File: src/rtl/alu_operand_stage_if.sv
// Operand staging bus: serial word input from the data bus (valid/ready),
// parallel operand pair output to the logic units (valid/ack), plus control.
interface alu_operand_stage_if #(
    parameter int WIDTH = 16,
    parameter int CNT_W = 8
);
    logic [WIDTH-1:0] bus_data;
    logic             bus_valid;
    logic             bus_ready;
    logic [WIDTH-1:0] op_a;
    logic [WIDTH-1:0] op_b;
    logic             opnd_valid;
    logic             opnd_ack;
    logic             flush;
    logic             busy;
    logic [CNT_W-1:0] issue_cnt;

    modport master (
        output bus_data,
        output bus_valid,
        input  bus_ready,
        input  op_a,
        input  op_b,
        input  opnd_valid,
        output opnd_ack,
        output flush,
        input  busy,
        input  issue_cnt
    );

    modport slave (
        input  bus_data,
        input  bus_valid,
        output bus_ready,
        output op_a,
        output op_b,
        output opnd_valid,
        input  opnd_ack,
        input  flush,
        output busy,
        output issue_cnt
    );
endinterface

File: src/rtl/alu_operand_stage.sv
// Operand staging register: collects A then B from the bus and offers the pair.
// Ports: clk, rst_n (async active-low), io (slave side of alu_operand_stage_if).
module alu_operand_stage #(
    parameter int WIDTH = 16,
    parameter int CNT_W = 8
) (
    input  logic              clk,
    input  logic              rst_n,
    alu_operand_stage_if.slave io
);

    typedef enum logic [1:0] {
        IDLE  = 2'd0,
        GOT_A = 2'd1,
        ISSUE = 2'd2
    } state_t;

    state_t           state_q, state_d;
    logic [WIDTH-1:0] op_a_q, op_a_d;
    logic [WIDTH-1:0] op_b_q, op_b_d;
    logic [CNT_W-1:0] cnt_q, cnt_d;

    always_comb begin
        state_d = state_q;
        op_a_d  = op_a_q;
        op_b_d  = op_b_q;
        cnt_d   = cnt_q;
        // flush beats every other event, including a same-cycle ack
        if (io.flush) begin
            state_d = IDLE;
            op_a_d  = '0;
            op_b_d  = '0;
        end else begin
            unique case (state_q)
                IDLE: begin
                    if (io.bus_valid) begin
                        op_a_d  = io.bus_data;
                        state_d = GOT_A;
                    end
                end
                GOT_A: begin
                    if (io.bus_valid) begin
                        op_b_d  = io.bus_data;
                        state_d = ISSUE;
                    end
                end
                ISSUE: begin
                    if (io.opnd_ack) begin
                        cnt_d   = cnt_q + 1'b1;
                        state_d = IDLE;
                    end
                end
                default: state_d = IDLE;
            endcase
        end
    end

    always_ff @(posedge clk or negedge rst_n) begin
        if (!rst_n) begin
            state_q <= IDLE;
            op_a_q  <= '0;
            op_b_q  <= '0;
            cnt_q   <= '0;
        end else begin
            state_q <= state_d;
            op_a_q  <= op_a_d;
            op_b_q  <= op_b_d;
            cnt_q   <= cnt_d;
        end
    end

    // Moore outputs: decoded from state only, no path from any input
    assign io.bus_ready  = (state_q != ISSUE);
    assign io.opnd_valid = (state_q == ISSUE);
    assign io.busy       = (state_q != IDLE);
    assign io.op_a       = op_a_q;
    assign io.op_b       = op_b_q;
    assign io.issue_cnt  = cnt_q;

endmodule
File: src/flat_wrapper.sv
// flat-port wrapper written by rule: the top's interface ports become plain ports
module alu_operand_stage_flat 
#(
    parameter int WIDTH = 16,
    parameter int CNT_W = 8
)
  (clk, rst_n, io_bus_data, io_bus_valid, io_bus_ready, io_op_a, io_op_b, io_opnd_valid, io_opnd_ack, io_flush, io_busy, io_issue_cnt);
  alu_operand_stage_if #(.WIDTH(WIDTH), .CNT_W(CNT_W)) io_i ();
  input  logic clk;
  input  logic rst_n;
  input wire logic [$bits(io_i.bus_data)-1:0] io_bus_data;
  input wire logic [$bits(io_i.bus_valid)-1:0] io_bus_valid;
  output wire logic [$bits(io_i.bus_ready)-1:0] io_bus_ready;
  output wire logic [$bits(io_i.op_a)-1:0] io_op_a;
  output wire logic [$bits(io_i.op_b)-1:0] io_op_b;
  output wire logic [$bits(io_i.opnd_valid)-1:0] io_opnd_valid;
  input wire logic [$bits(io_i.opnd_ack)-1:0] io_opnd_ack;
  input wire logic [$bits(io_i.flush)-1:0] io_flush;
  output wire logic [$bits(io_i.busy)-1:0] io_busy;
  output wire logic [$bits(io_i.issue_cnt)-1:0] io_issue_cnt;
  assign io_i.bus_data = io_bus_data;
  assign io_i.bus_valid = io_bus_valid;
  assign io_bus_ready = io_i.bus_ready;
  assign io_op_a = io_i.op_a;
  assign io_op_b = io_i.op_b;
  assign io_opnd_valid = io_i.opnd_valid;
  assign io_i.opnd_ack = io_opnd_ack;
  assign io_i.flush = io_flush;
  assign io_busy = io_i.busy;
  assign io_issue_cnt = io_i.issue_cnt;
  alu_operand_stage #(.WIDTH(WIDTH), .CNT_W(CNT_W)) u_core (.clk(clk), .rst_n(rst_n), .io(io_i));
endmodule
File: config.mk
export PLATFORM = asap7
export DESIGN_NAME = alu_operand_stage_flat
export DESIGN_NICKNAME = d
export VERILOG_FILES = /design/src/rtl/alu_operand_stage_if.sv /design/src/rtl/alu_operand_stage.sv /design/src/flat_wrapper.sv
export SDC_FILE = /design/constraint.sdc
export NUM_CORES = 1
export LEC_CHECK = 0
export ABC_AREA = 1
export BUFFER_PORTS_ARGS = -buffer_cell BUFx2_ASAP7_75t_R
export CAP_MARGIN = 5
export CORE_MARGIN = 2.5
export CORE_UTILIZATION = 28
export CORNER = TC
export DETAILED_ROUTE_END_ITERATION = 8
export GPL_TIMING_DRIVEN = 0
export PLACE_DENSITY_LB_ADDON = 0.1
export SLEW_MARGIN = 20
export SYNTH_ARGS = -nofsm -noshare
export SYNTH_HDL_FRONTEND = slang
export SYNTH_SLANG_ARGS = --single-unit
export TNS_END_PERCENT = 10
File: constraint.sdc
# times in ps, capacitances in fF
create_clock -name clk -period 230 [get_ports clk]
set_clock_uncertainty 10 [all_clocks]
set_input_delay 46 -clock clk [delete_from_list [all_inputs] [get_ports clk]]
set_output_delay 46 -clock clk [all_outputs]
set_load 2 [all_outputs]
# After elaboration in Yosys (flattened, before gate mapping)
# Cells that the tools add are included.
# W data, S select, Z words.
[classes]
add_sub_neg = 1
eq_ne = 6
muxes = 10
bitwise = 1
reduce_logical = 9
[ops]
columns = ["op", "n"]
rows = [
  ["$mux W16", 5],
  ["$add A8 B1 Y8 const B", 1],
  ["$mux W2", 4],
  ["$reduce_bool A2 Y1", 4],
  ["$ne A3 B3 Y1 const B", 2],
  ["$pmux W2 S3", 1],
  ["$reduce_and A3 Y1", 2],
  ["$reduce_and A2 Y1", 2],
  ["$ne A3 B1 Y1 const B", 1],
  ["$eq A2 B1 Y1 const B", 1],
  ["$eq A2 B2 Y1 const B", 1],
  ["$logic_not A2 Y1", 1],
  ["$ne A2 B2 Y1 const B", 1],
  ["$not A1 Y1", 1],
]
[word_totals]
regBits = 42
out_inout_bits = 43
elab_cells = 31

# Longest topological paths before layout
# Gate-level depths: netlist of run 1.
[depth]
ltp_word = 3
ltp_mapped = 7
depth_no_buf = 6

# Least setup slack after synthesis of run 1
# No wires, ideal clock.
[synth_timing]
kind = "register -> register"
startpoint = "register u_core.state_q[0]"
endpoint = "register u_core.op_b_q[10] (netlist: u_core.io.op_b[10])"
setup_ps = 26.9
arrival_time_ps = 200.0
t_required_ps = 193.1
path_slack_ps = -7.0
path_stages_with_launch = 8
n_path_buf = 3
synth_period_minus_slack_ps = 237.0
path_cell_list = "DFFASRHQNx1 > INVx2 > AND3x1 > BUFx6f > OR2x2 > BUFx6f > BUFx12f > OAI21x1"
[synth_via]
elab_chain_len = 3
[synth_lines]
columns = ["item", "line", "source"]
rows = [
  ["from (decl)", "alu_operand_stage.sv:18", "state_t state_q, state_d;"],
  ["from (signal assigned)", "alu_operand_stage.sv:65", "state_q <= state_d;"],
  ["$eq A2 B1 Y1", "alu_operand_stage.sv:34", "unique case (state_q)"],
  ["$reduce_bool A2 Y1 (no line)", "-", ""],
  ["$reduce_and A2 Y1 (no line)", "-", ""],
  ["to (signal assigned)", "alu_operand_stage.sv:67", "op_b_q <= op_b_d;"],
  ["to (decl)", "alu_operand_stage.sv:20", "logic [WIDTH-1:0] op_b_q, op_b_d;"],
]
# Every way passes these cells.
# A chain may end at the register's enable or synchronous reset.

# Worst setup path after layout of run 1
[layout_timing]
startpoint = "register u_core.state_q[1]"
endpoint = "output io_opnd_valid"
[layout_via]
elab_chain_len = 1
[layout_lines]
columns = ["item", "line", "source"]
rows = [
  ["$eq A2 B2 Y1", "alu_operand_stage.sv:74", "assign io.opnd_valid = (state_q == ISSUE);"],
  ["to (decl)", "flat_wrapper.sv:16", "output wire logic [$bits(io_i.opnd_valid)-1:0] io_opnd_valid;"],
]
# Every way passes these cells.

==> results.toml, run 1 <==
[critical_path]
worstReg2RegStart = "u_core.state_q[1]"
crit_slowest_cell = "DFFASRHQNx1"
worst_setup_path_start_kind = "flop"
max_stage_delay_ps = 83
critical_path_class = "reg2out"
crit_family = "flip-flops"
crit_arrival_ps = 201
cp_cell_sequence = "BUFx6f > NOR2x2 > BUFx6f"
crit_fanout = 4
end_kind = "output pin"
startpoint = "u_core.state_q[1]"
path_common_cell = "BUFx6f"
critPathRequiredTime_ps = 174
crit_buf_inv = 2

[timing]
hold_violations = 0
slew_headroom_pct = 38.8
fin_crit_sh_pct = 112
final-setup-viol-count = 27
setup_slack_ps = -26.9
tightest_slew_ps = 196
rsz0062_at_grt = "yes"
max_freq_mhz = 3890
timing.setup.tns_ps = -351
period_needed_ps = 257
maxSlewViolCount = 0

[power_and_ir_drop]
ir_worst_vdd_v = 0.00352
p_clk_share_pct = 25.6
p_sw_share_pct = 36.0
pwr-share-seq_pct = 39.5
p_leak_nw = 30.9
p_int_mw = 0.327
switching_power_mw = 0.183
comb_power_share_pct = 34.9
cellPowerDensity_nw_per_um2 = 12300

[route]
wl_per_cell_um = 1.82
drt_pass1_iterations = 4
vias_per_cell = 5.12
drc = 0
wl_um = 746
drtAntennaViolNets = 0
drt-initial-drc-count = 45
vias = 2099

[min_path]
hp-start = "io_bus_data[15]"
hold_path_class = "in2reg"

[clocking]
clockBufferDepth = 2
numCtsBuffers = 5
cts_sinks = 42
clock_latency_ps = 54
clk_pin_slew_ps = 40
cts_root_buffer = "BUFx2"
cts_tree = "built"
hold_buffers = 0
cts.htree.levels = 2

[logic_synthesis]
ys_top_cells_by_count = "43 x INVx1, 42 x DFFASRHQNx1, 26 x NOR2x1"
synth.area.top_cells = "DFFASRHQNx1 52%, NOR2x1 7.4%, NAND2x1 7.2%"
ys.flop_type = "DFFASRHQNx1"
postSynthAreaPerCell_um2 = 0.141
ys_seq_area_share_pct = 52.1
yosysTopAreaCellShare_pct = 52.1
postSynthCellCount = 216
synth_cell_types = 19
ys_ff_latch = 42
synth_area_um2 = 30.6
synth_most_common_cell = "INVx1"
yosysTopAreaCell = "DFFASRHQNx1"
yosysWarnings = 1
async_reset_ff_share_pct = 100

[run]
maxCapViolCount = 0

[status]
status = "complete, but fails checks"
violations = "setup timing"

[floorplan]
die_area_um2 = 239
rows = 37
die_w_um = 15.4
die_y_um = 15.4
start_util_pct = 29.5
coreArea_um2 = 104
boundaryPins = 64

[placed_design]
dp_hpwl_um = 554
dpl_cell_area_um2 = 39.1
gp_congestion = 0.504
port_buffers = 63
pre_cts_slack_ps = -24.6

[layout]
nFillCells = 589
syn2layout_area_growth_pct = 35.9
final_nets = 356
antennaDiodeCount = 0
design_area_um2 = 41.5
drive_gt1_share_pct = 36.3

[global_route]
grt_pass1_vias = 1943
grt-ovfl-total = 0
grt_pass1_wl_mm = 1.12
grt_max_degree = 43
grt_usage_pct = 3.80
==> state kept, by name, indices dropped and copies added (netlist names) <==
name	flops
u_core.io.issue_cnt	8
u_core.state_q	2
u_core.io.op_b	16
u_core.io.op_a	16
==> power groups by stage <==
stage / clock network (mW) / registers (mW) / logic (mW)
2_1_floorplan: 0 / 0.204 / 0.115
3_3_place_gp: 0 / 0.206 / 0.162
3_5_place_dp: 0 / 0.206 / 0.162
4_1_cts: 0.135 / 0.202 / 0.176
5_1_grt: 0.141 / 0.203 / 0.190
6_report: 0.130 / 0.202 / 0.178
==> area by class of cell <==
class,instances,area [um^2],area share [%]
well taps,74,2.16,5.19
clock buffers,8,0.816,1.97
inverters,45,2.03,4.88
plain buffers,7,0.948,2.28
multi-input cells,119,11.7,28.2
repair buffers,73,6.11,14.7
flip-flops and latches,42,15.9,38.3
tie cells,42,1.84,4.42
==> layout by cell type (no fill, tap or decap), types with 2 or more instances in the layout <==
cell type    instances
DFFASRHQNx1         42
BUFx6f              10
BUFx2               54
XOR2x2               5
NAND2x1             25
NOR2x1              23
INVx2                4
AND3x1               2
NOR2x2               3
BUFx3               21
AO21x1              18
AOI21x1              3
TIEHIx1             42
OAI21x1             17
AND2x2              19
INVx1               41
==> worst register-to-register path: cells and delay by family, from the launching register on <==
| kind | cells | stage delay [ps] |
|---|---|---|
| DFF | 1 | 83 |
| AOI/OAI and AO/OA | 2 | 40 |
| and+or+nand+nor | 2 | 45 |
| buffers and inverters | 2 | 56 |
==> what timing repair did <==
item	in CTS	in global routing
pin swaps	5	4
hold endpoints to repair	0	0
endpoints found under the setup margin	39	52
setup buffers	5	4
cloned	1	0
resized for setup	19	16
==> worst paths after layout <==
check	to	slack, ps	cells past startpoint
worst max-delay path	io_opnd_valid	-27	3
worst min-delay path	u_core.io.op_b[15]	13	4
worst max register to register	u_core.io.op_a[10]	-19	6
worst min register to register	u_core.io.op_b[8]	44	1
max in group asynchronous	u_core.io.op_a[0]	157	1
min in group asynchronous	u_core.io.op_b[10]	14	1
==> per-stage QoR <==
stage / cells / util [%] / power (mW) / hold slack (ps)
floorplan: 257 / - / 0.318 / 14.8
global placement: 394 / 37.8 / 0.368 / 46.2
detailed placement: 394 / 37.8 / 0.368 / 46.5
CTS: 408 / 39.5 / 0.513 / 9.80
global route: 410 / 40.1 / 0.534 / 6.80
finish: 410 / 40.1 / 0.510 / 12.6
==> routing by layer <==
metal	routed length [um]	global-route usage [%]
M7	0	0
M6	0	0
M5	52	2.12
M4	79	2.44
M3	297	5.97
M2	316	8.43
==> cell families after synthesis <==
logic type / share of synthesized area [%]
buffers and inverters: 10.3
other: 0.143
AND/OR/NAND/NOR: 21.7
flip-flops: 52.1
AO/OA/AOI/OAI: 13.1
XOR/XNOR: 2.62
Power figures use the tool's default switching activity.
==> inputs of run 2 (changes only) <==
--- a/config.mk
+++ b/config.mk
@@ -13,6 +13,7 @@
 export CORNER = TC
 export DETAILED_ROUTE_END_ITERATION = 8
 export GPL_TIMING_DRIVEN = 0
+export HOLD_SLACK_MARGIN = 15.0
 export PLACE_DENSITY_LB_ADDON = 0.1
 export SLEW_MARGIN = 20
 export SYNTH_ARGS = -nofsm -noshare
==> run 2 against run 1 <==
The flow still finishes with violations (setup timing); critical path depth unchanged; total power increased by 0.62%; global-route usage about the same; first-iteration DRC count increased by 6.7%; sequential power about the same; flip-flop and latch count unchanged; critical endpoint unchanged.
==> results.toml, run 2 (synthesis results as in run 1) <==
[route]
vias = 2152
drt-initial-drc-count = 48
drc = 0
wl_per_cell_um = 1.76
wl_um = 750
vias_per_cell = 5.05
drt_pass1_iterations = 2
drtAntennaViolNets = 0

[clocking]
clockBufferDepth = 2
numCtsBuffers = 5
cts_sinks = 42
cts.htree.levels = 2
clk_pin_slew_ps = 35
cts_tree = "built"
cts_root_buffer = "BUFx2"
clock_latency_ps = 53

[critical_path]
crit_arrival_ps = 199
critical_path_class = "reg2out"
path_common_cell = "BUFx6f"
cp_cell_sequence = "BUFx6f > NOR2x2 > BUFx6f"
crit_fanout = 4
max_stage_delay_ps = 82
crit_family = "flip-flops"
worst_setup_path_start_kind = "flop"
crit_slowest_cell = "DFFASRHQNx1"
critPathRequiredTime_ps = 174
crit_buf_inv = 2
end_kind = "output pin"

[layout]
syn2layout_area_growth_pct = 39.7
multi_input_area_um2 = 11.7
layout_common_cells = "71 x BUFx2, 42 x DFFASRHQNx1, 42 x TIEHIx1"
final_nets = 372
regArea_um2 = 15.9
utilization_pct = 41.2
drive_gt1_share_pct = 39.2
antennaDiodeCount = 0
nFillCells = 585
final_common_cell = "BUFx2"

[min_path]
hold_path_class = "in2reg"

[global_route]
grt_max_degree = 43
grt-ovfl-total = 0
grt_pass1_vias = 2020
grt_pass1_wl_mm = 1.14
grt_usage_pct = 3.84

[timing]
slew_headroom_pct = 40.4
maxSlewViolCount = 0
tightest_slew_ps = 191
max_freq_mhz = 3920
period_needed_ps = 255
final-setup-viol-count = 28
hold_violations = 0
rsz0062_at_grt = "yes"
timing.setup.tns_ps = -346
fin_crit_sh_pct = 111
setup_slack_ps = -25.2

[floorplan]
boundaryPins = 64
coreArea_um2 = 104
die_y_um = 15.4
die_w_um = 15.4
rows = 37
die_area_um2 = 239
start_util_pct = 29.5

[power_and_ir_drop]
ir_worst_vdd_v = 0.00348
p_leak_nw = 32.0
cellPowerDensity_nw_per_um2 = 12000

[placed_design]
dp_hpwl_um = 554
port_buffers = 63
gp_congestion = 0.504

[run]
maxCapViolCount = 0

[status]
status = "complete, but fails checks"
violations = "setup timing"
==> run 2: cell count changes in the layout (fill, tap and decap cells not counted) <==
cell,delta
BUFx2,+17
BUFx3,-1
==> run 2: worst reg2reg max path, stage delays in order (launching register included) <==
cell and delay [ps]:
DFFASRHQNx1 82, NAND2x1 28, BUFx3 24, OAI21x1 24, BUFx6f 33, NOR2x1 17, AO21x1 17
==> run 2: what timing repair did <==
action / 4_1_cts / 5_1_grt
endpoints found under the setup margin: 39 / 52
setup buffers: 5 / 3
gates resized for setup: 19 / 16
gates cloned: 1 / 0
pin swaps: 5 / 4
hold buffers: 17 / 0
hold endpoints to repair: 41 / 0
==> run 2: where the power goes <==
part,leakage [nW],internal (mW),switching (mW)
combinational,24.4,0.0918,0.0904
clock,0.955,0.0590,0.0704
sequential,6.58,0.179,0.0227
==> run 2: metrics by stage <==
| step | hold slack [ps] | power [mW] | cells | setup WS, ps | cell area [um^2] |
|---|---|---|---|---|---|
| final | 23.0 | 0.513 | 426 | -25.2 | 42.7 |
| after global routing | 18.1 | 0.537 | 426 | -35.0 | 42.7 |
| after CTS | 16.4 | 0.518 | 425 | -31.6 | 42.2 |
| after detailed placement | 46.5 | 0.368 | 394 | -24.6 | 39.1 |
| after global placement | 46.2 | 0.368 | 394 | -26.5 | 39.1 |
| after floorplan | 14.8 | 0.318 | 257 | -6.96 | 32.4 |
==> run 2: path summary, 6_finish.rpt <==
check,from,end,slack [ps],cells past startpoint
setup / recovery,u_core.state_q[1],io_opnd_valid,-25,3
max in group asynchronous,rst_n,u_core.io.op_a[0],141,2
hold / removal,io_opnd_ack,u_core.state_q[1],23,4
hold reg to reg,u_core.io.op_b[8],u_core.io.op_b[8],44,1
setup reg to reg,u_core.state_q[1],u_core.io.op_a[10],-19,6
min in group asynchronous,rst_n,u_core.io.op_b[10],28,2
==> run 2: cell type report <==
class / instances / share of cell area [%]
sequential: 42 / 37.3
multi-input combinational: 119 / 27.5
timing repair buffer: 89 / 17.0
tap: 74 / 5.05
inverter: 45 / 4.75
tie: 42 / 4.30
buffer: 7 / 2.22
clock buffer: 8 / 1.91
==> run 2: routing by layer <==
layer / part of all wire [%] / wire [um] / up-vias / track usage [%]
M1: - / - / 863 / -
M2: 42 / 315 / 1144 / 8.37
M3: 41 / 305 / 105 / 6.30
M4: 11 / 83 / 40 / 2.57
M5: 6.0 / 45 / 0 / 1.83
M6: 0 / 0 / 0 / 0
M7: 0 / 0 / - / 0
